File: src/rtl/mcu51_pkg.sv
// Shared definitions for the MCU51 accumulator/ALU sequencer: ALU op codes,
// accepted opcodes, sequencer states and the per-instruction flag write mask.
package mcu51_pkg;

  localparam logic [3:0] ALU_INC  = 4'b0000;
  localparam logic [3:0] ALU_DEC  = 4'b0001;
  localparam logic [3:0] ALU_ADD  = 4'b0010;
  localparam logic [3:0] ALU_ADDC = 4'b0011;
  localparam logic [3:0] ALU_ORL  = 4'b0100;
  localparam logic [3:0] ALU_ANL  = 4'b0101;
  localparam logic [3:0] ALU_XRL  = 4'b0110;
  localparam logic [3:0] ALU_CPL  = 4'b0111;
  localparam logic [3:0] ALU_DA   = 4'b1000;
  localparam logic [3:0] ALU_SUBB = 4'b1001;
  localparam logic [3:0] ALU_RR   = 4'b1100;
  localparam logic [3:0] ALU_RRC  = 4'b1101;
  localparam logic [3:0] ALU_RL   = 4'b1110;
  localparam logic [3:0] ALU_RLC  = 4'b1111;

  localparam logic [7:0] OP_INC_A = 8'h04;
  localparam logic [7:0] OP_DEC_A = 8'h14;
  localparam logic [7:0] OP_ADD_I = 8'h24;
  localparam logic [7:0] OP_ADDC_I = 8'h34;
  localparam logic [7:0] OP_ORL_I = 8'h44;
  localparam logic [7:0] OP_ANL_I = 8'h54;
  localparam logic [7:0] OP_XRL_I = 8'h64;
  localparam logic [7:0] OP_CPL_A = 8'hF4;
  localparam logic [7:0] OP_DA_A  = 8'hD4;
  localparam logic [7:0] OP_SUBB_I = 8'h94;
  localparam logic [7:0] OP_RR_A  = 8'h03;
  localparam logic [7:0] OP_RRC_A = 8'h13;
  localparam logic [7:0] OP_RL_A  = 8'h23;
  localparam logic [7:0] OP_RLC_A = 8'h33;

  typedef enum logic [1:0] {
    IDLE = 2'd0,
    IMM  = 2'd1,
    EXEC = 2'd2
  } state_e;

  typedef struct packed {
    logic cy_en;
    logic ac_en;
    logic ov_en;
  } flag_mask_t;

  localparam flag_mask_t MASK_NONE = '{cy_en: 1'b0, ac_en: 1'b0, ov_en: 1'b0};
  localparam flag_mask_t MASK_CY   = '{cy_en: 1'b1, ac_en: 1'b0, ov_en: 1'b0};
  localparam flag_mask_t MASK_ALL  = '{cy_en: 1'b1, ac_en: 1'b1, ov_en: 1'b1};

  typedef struct packed {
    logic       legal;
    logic       two_byte;
    logic [3:0] alu_code;
    flag_mask_t flag_mask;
  } op_info_t;

endpackage

File: src/rtl/mcu51_op_decode.sv
// Combinational opcode decoder: legality, instruction length, ALU op and the
// set of PSW flags the instruction is allowed to write.
module mcu51_op_decode
  import mcu51_pkg::*;
(
  input  logic [7:0] opcode_i,
  output op_info_t   info_o
);

  // NOTE: every combinational output gets a default before the case so no
  // path through the block leaves it unassigned (which would infer a latch).
  always_comb begin
    info_o = '{legal: 1'b1, two_byte: 1'b0, alu_code: ALU_INC, flag_mask: MASK_NONE};
    case (opcode_i)
      OP_INC_A:  info_o.alu_code = ALU_INC;
      OP_DEC_A:  info_o.alu_code = ALU_DEC;
      OP_ADD_I: begin
        info_o.alu_code  = ALU_ADD;
        info_o.two_byte  = 1'b1;
        info_o.flag_mask = MASK_ALL;
      end
      OP_ADDC_I: begin
        info_o.alu_code  = ALU_ADDC;
        info_o.two_byte  = 1'b1;
        info_o.flag_mask = MASK_ALL;
      end
      OP_ORL_I: begin
        info_o.alu_code = ALU_ORL;
        info_o.two_byte = 1'b1;
      end
      OP_ANL_I: begin
        info_o.alu_code = ALU_ANL;
        info_o.two_byte = 1'b1;
      end
      OP_XRL_I: begin
        info_o.alu_code = ALU_XRL;
        info_o.two_byte = 1'b1;
      end
      OP_CPL_A:  info_o.alu_code = ALU_CPL;
      OP_DA_A: begin
        info_o.alu_code  = ALU_DA;
        info_o.flag_mask = MASK_CY;
      end
      OP_SUBB_I: begin
        info_o.alu_code  = ALU_SUBB;
        info_o.two_byte  = 1'b1;
        info_o.flag_mask = MASK_ALL;
      end
      OP_RR_A:   info_o.alu_code = ALU_RR;
      OP_RRC_A: begin
        info_o.alu_code  = ALU_RRC;
        info_o.flag_mask = MASK_CY;
      end
      OP_RL_A:   info_o.alu_code = ALU_RL;
      OP_RLC_A: begin
        info_o.alu_code  = ALU_RLC;
        info_o.flag_mask = MASK_CY;
      end
      default:   info_o.legal = 1'b0;
    endcase
  end

endmodule

File: src/rtl/mcu51_alu_seq.sv
// Accumulator-class instruction sequencer: takes opcode/immediate bytes, feeds
// registered operands to the external ALU and writes results back to ACC/PSW.
module mcu51_alu_seq
  import mcu51_pkg::*;
(
  input  logic       clk,
  input  logic       rst_n,
  input  logic       code_valid,
  input  logic [7:0] code_data,
  output logic       code_ready,
  input  logic       acc_load,
  input  logic [7:0] acc_load_data,
  input  logic [2:0] flag_load_data,
  output logic [3:0] alu_code,
  output logic [7:0] alu_a,
  output logic [7:0] alu_b,
  output logic       alu_cy,
  output logic       alu_ac,
  input  logic [7:0] alu_result,
  input  logic       alu_carry,
  input  logic       alu_acarry,
  input  logic       alu_ovf,
  output logic [7:0] acc,
  output logic       psw_cy,
  output logic       psw_ac,
  output logic       psw_ov,
  output logic       psw_p,
  output logic       busy,
  output logic       done,
  output logic       illegal
);

  state_e     state_q, state_d;
  op_info_t   dec;
  logic [7:0] acc_q, acc_d;
  logic       cy_q, cy_d, ac_q, ac_d, ov_q, ov_d;
  logic [3:0] alu_code_q;
  flag_mask_t mask_q;
  logic [7:0] alu_a_q, alu_b_q;
  logic       alu_cy_q, alu_ac_q;
  logic       done_q, illegal_q;
  logic       load_op, load_imm, enter_exec, writeback, illegal_d;

  mcu51_op_decode u_decode (
    .opcode_i (code_data),
    .info_o   (dec)
  );

  always_comb begin
    state_d    = state_q;
    code_ready = 1'b0;
    load_op    = 1'b0;
    load_imm   = 1'b0;
    enter_exec = 1'b0;
    writeback  = 1'b0;
    illegal_d  = 1'b0;
    case (state_q)
      IDLE: begin
        code_ready = 1'b1;
        if (code_valid) begin
          if (!dec.legal) begin
            illegal_d = 1'b1;
          end else begin
            load_op = 1'b1;
            if (dec.two_byte) begin
              state_d = IMM;
            end else begin
              state_d    = EXEC;
              enter_exec = 1'b1;
            end
          end
        end
      end
      IMM: begin
        code_ready = 1'b1;
        if (code_valid) begin
          load_imm   = 1'b1;
          enter_exec = 1'b1;
          state_d    = EXEC;
        end
      end
      EXEC: begin
        writeback = 1'b1;
        state_d   = IDLE;
      end
      default: state_d = IDLE;
    endcase
  end

  // A load in IDLE lands in *_d, so an opcode accepted in the same cycle
  // captures the freshly loaded ACC/flags as its operands.
  always_comb begin
    acc_d = acc_q;
    cy_d  = cy_q;
    ac_d  = ac_q;
    ov_d  = ov_q;
    if (state_q == IDLE && acc_load) begin
      acc_d = acc_load_data;
      {cy_d, ac_d, ov_d} = flag_load_data;
    end
    if (writeback) begin
      acc_d = alu_result;
      if (mask_q.cy_en) cy_d = alu_carry;
      if (mask_q.ac_en) ac_d = alu_acarry;
      if (mask_q.ov_en) ov_d = alu_ovf;
    end
  end

  // NOTE: state registers use non-blocking assignments so every flop samples
  // the pre-edge values, independent of statement order.
  always_ff @(posedge clk or negedge rst_n) begin
    if (!rst_n) begin
      state_q    <= IDLE;
      acc_q      <= 8'h00;
      cy_q       <= 1'b0;
      ac_q       <= 1'b0;
      ov_q       <= 1'b0;
      alu_code_q <= ALU_INC;
      mask_q     <= MASK_NONE;
      alu_a_q    <= 8'h00;
      alu_b_q    <= 8'h00;
      alu_cy_q   <= 1'b0;
      alu_ac_q   <= 1'b0;
      done_q     <= 1'b0;
      illegal_q  <= 1'b0;
    end else begin
      state_q   <= state_d;
      acc_q     <= acc_d;
      cy_q      <= cy_d;
      ac_q      <= ac_d;
      ov_q      <= ov_d;
      done_q    <= writeback;
      illegal_q <= illegal_d;
      if (load_op) begin
        alu_code_q <= dec.alu_code;
        mask_q     <= dec.flag_mask;
        alu_b_q    <= 8'h00;
      end
      if (load_imm) alu_b_q <= code_data;
      if (enter_exec) begin
        alu_a_q  <= acc_d;
        alu_cy_q <= cy_d;
        alu_ac_q <= ac_d;
      end
    end
  end

  assign alu_code = alu_code_q;
  assign alu_a    = alu_a_q;
  assign alu_b    = alu_b_q;
  assign alu_cy   = alu_cy_q;
  assign alu_ac   = alu_ac_q;
  assign acc      = acc_q;
  assign psw_cy   = cy_q;
  assign psw_ac   = ac_q;
  assign psw_ov   = ov_q;
  assign psw_p    = ^acc_q;
  assign busy     = (state_q != IDLE);
  assign done     = done_q;
  assign illegal  = illegal_q;

endmodule

File: config.mk
export PLATFORM = asap7
export DESIGN_NAME = mcu51_alu_seq
export DESIGN_NICKNAME = d
export VERILOG_FILES = /design/src/rtl/mcu51_pkg.sv /design/src/rtl/mcu51_op_decode.sv /design/src/rtl/mcu51_alu_seq.sv
export SDC_FILE = /design/constraint.sdc
export NUM_CORES = 1
export LEC_CHECK = 0
export BUFFER_PORTS_ARGS = -buffer_cell BUFx2_ASAP7_75t_R
export CORE_AREA = 1.2 1.2 10 8.1
export CORNER = BC
export CTS_CLUSTER_DIAMETER = 30
export DETAILED_ROUTE_END_ITERATION = 10
export DIE_AREA = 0 0 11.2 9.3
export PLACE_DENSITY = 0.85
export SYNTH_ARGS = -nofsm -noshare
export SYNTH_HDL_FRONTEND = slang
export SYNTH_SLANG_ARGS = --single-unit
File: constraint.sdc
# times in ps, capacitances in fF
create_clock -name clk -period 560 [get_ports clk]
set_input_delay 84 -clock clk [delete_from_list [all_inputs] [get_ports clk]]
set_output_delay 84 -clock clk [all_outputs]
set_load 5 [all_outputs]
==> results of run 1 <==
-- stage by stage --
stage	area, um^2	total power, mW	instances
2_1_floorplan	34.0	0.262	266
3_3_place_gp	39.4	0.304	376
3_5_place_dp	39.4	0.305	376
4_1_cts	40.1	0.365	384
5_1_grt	40.1	0.375	384
6_report	40.1	0.363	384
-- power groups by stage --
stage	clock (mW)	combinational, mW	sequential (mW)
global route	0.0652	0.173	0.137
CTS	0.0623	0.167	0.136
floorplan	0	0.126	0.137
global placement	0	0.165	0.139
finish	0.0619	0.165	0.136
detailed placement	0	0.166	0.139
-- layout make-up --
class | instances | share of cell area [%]
tie cells | 39 | 4.25
clock buffers | 8 | 1.85
multi-input cells | 131 | 35.3
flip-flops and latches | 39 | 36.9
well taps | 50 | 3.64
inverters | 46 | 5.20
repair buffers | 71 | 12.9
-- cell families (layout without fill, tap and decap cells) --
logic type      Yosys count  count (layout)
simple gates             55              55
xor+xnor                  8               8
buf+inv                  57             125
flops                    39              39
other cells               1              39
compound gates           68              68
-- worst paths after layout --
path                                 start  endpoint  slack (ps)  depth (start not counted)
worst max-delay path                acc[6]     psw_p         289                          4
worst max register to register  state_q[0]  alu_a[4]         331                          5
worst min-delay path              alu_b[5]  alu_b[5]          49                          2
max in group asynchronous            rst_n  alu_a[4]         467                          1
worst min register to register    alu_b[5]  alu_b[5]          49                          2
min in group asynchronous            rst_n      done          59                          1
-- synthesized netlist by cell type, drive strengths merged --
master	instances
OR3	3
AO211	1
AOI211	1
OR2	6
AND3	8
DFFASRHQN	39
INV	46
TIEHI	1
AOI21	4
NOR2	5
AO221	2
XOR2	1
BUF	11
NAND2	20
OAI21	1
AO22	8
AND4	4
OA211	7
AO32	1
XNOR2	7
AND2	7
AO21	18
NAND3	1
AND5	1
OA21	25
-- metal layers --
| metal | wire, um | part of all wire [%] |
|---|---|---|
| M6 | 0 | 0 |
| M3 | 288 | 46 |
| M4 | 73 | 12 |
| M5 | 45 | 7.1 |
| M2 | 222 | 35 |
| M7 | 0 | 0 |
-- critical path: cells and delay by family (launching register included) --
family / cells / cell delay (ps)
flip-flops: 1 / 53
XOR/XNOR: 3 / 75
buffers and inverters: 1 / 19
-- flip-flops by register name, indices dropped and copies added (netlist names) --
signal / cells
acc: 8
alu_a: 8
alu_b: 8
alu_code: 4
mask_q: 2
state_q: 2
alu_ac: 1
alu_cy: 1
done: 1
illegal: 1
psw_ac: 1
psw_cy: 1
psw_ov: 1
==> metrics.txt, run 1 <==
main combinational cell family by area after synthesis compound AO/OA/AOI/OAI gates; Pre-antenna DRT Iters 3; final worst slack 289 ps; critical path, cell by cell XNOR2x2 > XNOR2x2 > XNOR2x2 > BUFx2; M3 usage 13.8%; CP max FO 3; share of layout cells above drive strength 1 42.2%; f_max 3.68 GHz; sw power 137 uW; commonest non-fill, non-tap cell in the layout BUFx2; Final #Nets 367; CTS clock-pin slew for the worst setup and hold paths 27 ps; die height 9.30 um; dpl ws 289 ps; register area share after synthesis 45.8%; Worst Setup Path Type flop to primary output; Cells after Synth 228; register area 14.8 um^2; first-pass GRT wire length 1010 um; synth unique cells 32; Synth Register Bits 39; endpoints failing setup 0; M2 Usage GRT 17.2%; worst min path class flop to flop; peak supply drop 1.91 mV; worst hold margin 48.9 ps; routing usage on M4 2.60%; final slew viol count 0; Worst setup SP type flop; # resized after CTS 0; Final min period 271 ps; routability cong. 0.529; gr usage total 7.58%; Compound-Gate Fraction of Synth Area 23.0%; Clock Sinks 39; Fillers 342; core footprint 59.0 um^2; GR peak layer M2; Finished Core Util 67.9%; final period utilization 48.5%; Sw Share 37.7%; Logic pwr share 45.5%; Clk Tree Root Cell BUFx2; worst slew pin tran 132 ps; Multi-input gate area 14.2 um^2; Post CTS Setup Buffer Count 0; vias in the first global route 2152; warnings from Yosys 1; PortBufs 71; Synth area leader DFFASRHQNx1; clock power share 17.0%; setup_tns 0 ps; simple-gate share of the synthesized area 16.9%; I/O Pins 72; Slowest-stage cell, CP DFFASRHQNx1; Maximum Capacitance Violations 0; Synth Cell Area 32.3 um^2; Crit path largest cell delay 53 ps; LEAKAGE 19.6 nW; # DRC 0; vias per cell 6.24; commonest cells after routing, fill and taps aside 78 x BUFx2, 43 x INVx1, 39 x DFFASRHQNx1, 39 x TIEHIx1, 25 x OA21x2; CTS tree done; largest net degree at the start of global routing 40; CTS Hold Bufs 0; ranking of synthesized cells by area DFFASRHQNx1 46%, OA21x2 7.9%, INVx1 5.8%, NAND2x1 5.4%, AO21x1 4.3%; final hold violations 0; grt total ovfl 0; placement row count 25; Power Density 9060 nW/um^2; status finished, final reports clean; syn_area_per_cell 0.142 um^2; Area Growth Syn to Fin 24.1%; Skew-Pair Late Insertion Delay 38 ps; initial core utilization 54.7%; hpwl dp 499 um; xor/xnor cell area share of the yosys netlist 3.97%; Worst path most repeated cell XNOR2x2; wire per inst 1.64 um; Internal 226 uW; RSZ-0062 raised after global routing false; H-tree depth 2; # diodes 0; Post-Route WL 630 um; Flop pwr share 37.4%; Yosys top cell area share 45.8%; Clock Skew 3.04 ps; adder and majority cell fraction of the synthesized area 0%; max_slew headroom 58.6%; Num CTS Buffers 5; Setup crit end kind primary output; DRT iter0 DRCs 99; Final ANT Viol Nets 0; Die Span X 11.2 um; worst endpoint required time 476 ps; DR vias 2397; clk buf depth 2; Worst EP arrival 187 ps; Die Area 104 um^2
(Power assumes the default switching activity.)
==> run 2, diff against run 1 <==
ABC_AREA = 1   (was unset)
CORE_AREA = 1.2 1.2 11.3 9   (was 1.2 1.2 10 8.1)
DIE_AREA = 0 0 12.5 10.2   (was 0 0 11.2 9.3)
PLACE_DENSITY = 0.77   (was 0.85)
clock period = 220 ps   (was 560 ps; I/O delays follow)
==> run 2 against run 1 <==
Compared with the run above: sequential share of layout area decreased by 4.3 points; routed wire length increased by 12%; clock power increased to 2.5 times the previous value; combinational power increased to 7.3 times the previous value; count of clock-buffer cells in the layout unchanged; die area increased by 22%; final cell count increased by 11%; global-route usage decreased by 0.36 points; cell area increased by 13%; largest power group unchanged.
==> metrics.txt, run 2 <==
status finished, final reports clean; placement row count 28; most frequent cell after synthesis INVx1; final slew viol count 0; Final ANT Viol Nets 0; Skew-Pair Late Insertion Delay 39 ps; Synth Cell Area 36.6 um^2; DR vias 2525; f_max 4.68 GHz; Synth Register Bits 39; Pre-antenna DRT Iters 3; Worst EP arrival 181 ps; vias in the first global route 2506; commonest cells after routing, fill and taps aside 77 x BUFx2, 49 x INVx1, 39 x DFFASRHQNx1, 39 x TIEHIx1; # resized after CTS 0; CP top delay family XOR/XNOR gates; Clock Skew 4.11 ps; ranking of synthesized cells by area DFFASRHQNx1 40%, NAND2x2 6.8%, INVx1 5.9%, OAI21x1 5.4%, NAND3x1 5.3%; share of layout cells above drive strength 1 42.0%; Worst path most repeated cell XOR2x2; DRT iter0 DRCs 45; syn_area_per_cell 0.145 um^2; Maximum Capacitance Violations 0; CTS tree done; Final #Nets 402; I/O Pins 72; grt total ovfl 0; M3 wire len 320 um; Post-Route WL 706 um; # DRC 0; WL M4 60 um; Final min period 214 ps; LEAKAGE 22.9 nW; Placed Cells incl. Taps 417; top routing layer in use M5; clk buf depth 2; most frequently used flop master after synthesis DFFASRHQNx1; Worst Setup Path Type flop to primary output; CTS Hold Bufs 0; peak supply drop 24.4 mV; routability cong. 0.573; warnings from Yosys 1; Die Span X 12.5 um; Power Density 40500 nW/um^2; Clk Tree Root Cell BUFx2; PortBufs 71; final period utilization 97.2%; M2 WL 275 um; Cells after Synth 253; CTS clock-pin slew for the worst setup and hold paths 26 ps; Synth area leader DFFASRHQNx1; CP max FO 2; Die Area 128 um^2; initial core utilization 48.2%; Fillers 436; Flop pwr share 26.4%; worst endpoint required time 187 ps; H-tree depth 2; Logic pwr share 65.0%; Slowest-stage cell, CP DFFASRHQNx1; Area Growth Syn to Fin 24.0%; worst slew pin tran 130 ps; wire per inst 1.66 um; Finished Core Util 59.8%; largest net degree at the start of global routing 40; RSZ-0062 raised after global routing false; most frequent cells after synthesis 49 x INVx1, 39 x DFFASRHQNx1, 17 x NAND2x2, 17 x OAI21x1, 14 x AO21x1; commonest non-fill, non-tap cell in the layout BUFx2; setup_tns 0 ps; Sw Share 45.9%; Pwr Total 1.84 mW; Async S/R FF share, synth 100%; final hold violations 0; gr usage total 7.22%; hpwl dp 585 um; non-filler cells, final 425; final instance area 45.4 um^2; Internal 996 uW; first-pass GRT wire length 1170 um; Post-DP Area 44.6 um^2; sw power 844 uW; max_slew headroom 59.5%; worst min path class primary input to flop; critical path, cell by cell XOR2x2 > XOR2x2 > XOR2x2 > BUFx3; Clock Sinks 39; die height 10.2 um; CP bufs+invs 1; vias per cell 5.94; Crit path largest cell delay 48 ps; reg2reg setup slack 28 ps; Yosys top cell area share 40.4%; core footprint 75.9 um^2; # diodes 0; Num CTS Buffers 5; Worst setup SP type flop; clock power share 8.5%; Post CTS Setup Buffer Count 0; Setup crit end kind primary output; synth unique cells 33; register area share after synthesis 40.4%; endpoints failing setup 0
-- run 2: cell types whose count changed after synthesis, sizes merged, moves of 9 or more --
cell / delta
OA22: +9
OA21: -25
NOR2: +15
NAND3: +11
INV: +12
OAI21: +16
-- run 2: power by group through the flow --
| stage | clock (mW) | sequential [mW] | combinational (mW) |
|---|---|---|---|
| 2_1_floorplan | 0 | 0.496 | 0.952 |
| 3_3_place_gp | 0 | 0.492 | 1.18 |
| 3_5_place_dp | 0 | 0.495 | 1.19 |
| 4_1_cts | 0.159 | 0.486 | 1.19 |
| 5_1_grt | 0.167 | 0.494 | 1.25 |
| 6_report | 0.157 | 0.486 | 1.20 |
-- run 2: per-stage QoR --
| stage | hold slack (ps) | setup slack (ps) |
|---|---|---|
| floorplan | 16.1 | 14.3 |
| global placement | 37.6 | 7.29 |
| detailed placement | 38.0 | 3.64 |
| CTS | 5.05 | 3.55 |
| global route | 2.99 | 0.481 |
| finish | 5.23 | 6.26 |
-- run 2: logic make-up after synthesis --
logic type | count (synthesis) | share of synthesized area, %
other | 1 | 0.119
AO/OA/AOI/OAI | 58 | 18.8
buffers and inverters | 66 | 10.6
XOR/XNOR | 7 | 3.07
flip-flops | 39 | 40.4
AND/OR/NAND/NOR | 82 | 27.0
-- run 2: worst register-to-register path: stages, from the launching register on --
cell and delay (ps):
DFFASRHQNx1 52, AND2x4 22, NAND2x1 20, INVx1 27, AO21x1 25, OA22x2 21
NAND3x1 16, NAND2x2 7
-- run 2: area by class of cell --
class	count	area, um^2	area share [%]
clock buffer	8	0.744	1.64
tap	56	1.63	3.60
tie	39	1.71	3.76
inverter	58	2.77	6.10
timing repair buffer	78	5.86	12.9
sequential	39	14.8	32.6
multi-input combinational	147	17.9	39.4
-- run 2: final timing paths --
kind,start,to,cells past startpoint
worst max register to register,state_q[0],alu_a[3],7
worst max-delay path,acc[1],psw_p,4
worst min-delay path,alu_ovf,psw_ov,2
max in group asynchronous,rst_n,alu_cy,1
min in group asynchronous,rst_n,alu_b[1],1
worst min register to register,alu_b[1],alu_b[1],1
-- run 2: layer usage --
metal	track usage (%)	up-vias
M7	0	-
M6	0	0
M5	3.19	0
M4	2.32	56
M3	13.6	145
M2	16.3	1337
M1	-	987
==> run 3, diff against run 2 <==
BUFFER_PORTS_ARGS = unset   (was -buffer_cell BUFx2_ASAP7_75t_R)
CORE_AREA = 1.2 1.2 10.6 8.5   (was 1.2 1.2 11.3 9)
DIE_AREA = 0 0 11.8 9.7   (was 0 0 12.5 10.2)
DONT_BUFFER_PORTS = 1   (was unset)
PLACE_DENSITY = 0.76   (was 0.77)
==> run 3 against run 2 <==
Compared with the run above: global-route usage increased by 0.45 points; largest power group unchanged; hold slack got worse by 2.0 ps; first-iteration DRC count decreased by 18%; cell area decreased by 8.3%; combinational power decreased by 15%; clock skew decreased by 0.44 ps; critical path depth decreased by 1; sequential share of layout area increased by 2.9 points; register-to-register slack about the same.
==> metrics.txt, run 3 (synthesis gave the netlist of run 2 again) <==
Num CTS Buffers 5; Final #Nets 353; routability cong. 0.569; final instance area 41.7 um^2; Crit path largest cell delay 48 ps; vias in the first global route 2355; RSZ-0062 raised after global routing false; CP top delay family XOR/XNOR gates; # resized after CTS 0; Worst setup SP type flop; final worst slack 13.8 ps; vias per cell 6.39; final period utilization 93.7%; # DRC 0; reg2reg end alu_a[4]; PortBufs 0; DRT iter0 DRCs 37; Fillers 368; worst slew pin tran 132 ps; Pre-antenna DRT Iters 4; Worst EP arrival 173 ps; Power Density 40100 nW/um^2; Post CTS Setup Buffer Count 0; hold path depth 2; cells on worst reg2reg path 6; # diodes 0; worst endpoint required time 187 ps; Slowest-stage cell, CP DFFASRHQNx1; Clock Skew 3.67 ps; max_slew headroom 58.6%; critical path, cell by cell XOR2x2 > XOR2x2 > XOR2x2; wire per inst 1.87 um; M2 WL 246 um; Skew-Pair Late Insertion Delay 40 ps; Maximum Capacitance Violations 0; Worst path most repeated cell XOR2x2; CP bufs+invs 0; CTS tree done; hpwl dp 554 um; LEAKAGE 20.6 nW; CTS Hold Bufs 21; Final ANT Viol Nets 0; final hold violations 0; Post-Route WL 696 um; setup_tns 0 ps; worst hold start code_valid; I/O Pins 72; CP max FO 2; Final min period 206 ps; reg2reg setup slack 28 ps; die height 9.70 um; final slew viol count 0; Clock Sinks 39; R2R Path Start state_q[0]; grt total ovfl 0; WL M4 86 um; first-pass GRT wire length 1130 um; commonest cells after routing, fill and taps aside 49 x INVx1, 39 x DFFASRHQNx1, 39 x TIEHIx1; H-tree depth 2; endpoints failing setup 0; M3 wire len 306 um; share of layout cells above drive strength 1 33.1%; Clk Tree Root Cell BUFx2; worst hold margin 3.25 ps; placement row count 26; Worst Setup Path Type flop to primary output; f_max 4.85 GHz; peak supply drop 11.0 mV; clk buf depth 2; Die Span X 11.8 um; DR vias 2376; Area Growth Syn to Fin 13.7%; largest net degree at the start of global routing 40; Die Area 114 um^2; Post-DP Area 39.3 um^2; commonest non-fill, non-tap cell in the layout INVx1; status finished, final reports clean; worst min path class primary input to flop; CTS clock-pin slew for the worst setup and hold paths 28 ps; dpl ws 26.7 ps; Setup crit end kind primary output; gr usage total 7.67%; initial core utilization 55.8%; core footprint 65.6 um^2; worst hold endpoint alu_code[3]
==> run 3: cell types whose count changed in the layout (fill, tap and decap cells not counted) <==
cell	previous run	this run
BUFx2	77	28
BUFx6f	1	0
INVx4	2	3
==> run 3: worst max path at each step <==
stage                  from        to  slack [ps]  cells after the start
6_report             acc[5]     psw_p          14                      3
5_1_grt              acc[7]     psw_p           8                      3
4_1_cts              acc[5]     psw_p          13                      3
3_5_place_dp   code_data[0]  alu_a[4]          27                      9
3_3_place_gp   code_data[0]  alu_a[5]          29                      9
2_1_floorplan    state_q[1]    alu_ac          14                      7
==> run 3: worst reg2reg max path: cells and delay by family (launching register included) <==
kind	cells	stage delay, ps
flops	1	55
simple gates	3	42
compound gates	1	30
buf+inv	2	54
==> run 3: metrics by stage <==
| stage | std cells | utilization, % | total power, mW |
|---|---|---|---|
| floorplan | 291 | - | 1.45 |
| global placement | 342 | 59.9 | 1.49 |
| detailed placement | 342 | 59.9 | 1.51 |
| CTS | 371 | 63.4 | 1.68 |
| global route | 372 | 63.5 | 1.73 |
| finish | 372 | 63.5 | 1.67 |
==> run 3: area by class of cell <==
| class | count | area [um^2] | share of cell area (%) |
|---|---|---|---|
| clock buffers | 7 | 0.671 | 1.61 |
| clock inverters | 1 | 0.0875 | 0.210 |
| inverters | 58 | 2.77 | 6.65 |
| multi-input cells | 147 | 17.9 | 43.0 |
| flip-flops and latches | 39 | 14.8 | 35.5 |
| well taps | 52 | 1.52 | 3.64 |
| tie cells | 39 | 1.71 | 4.10 |
| repair buffers | 29 | 2.22 | 5.32 |
==> run 3: power breakdown <==
part           switching [mW]  internal [mW]
sequential             0.0708          0.418
clock                  0.0902         0.0702
combinational           0.645          0.374
total                   0.806          0.863
==> run 3: routing by layer <==
layer  track usage [%]  part of all wire (%)
M6                   0                     0
M7                   0                     0
M4                3.28                    12
M3                13.0                    44
M2                17.6                    35
M5                4.14                   8.0
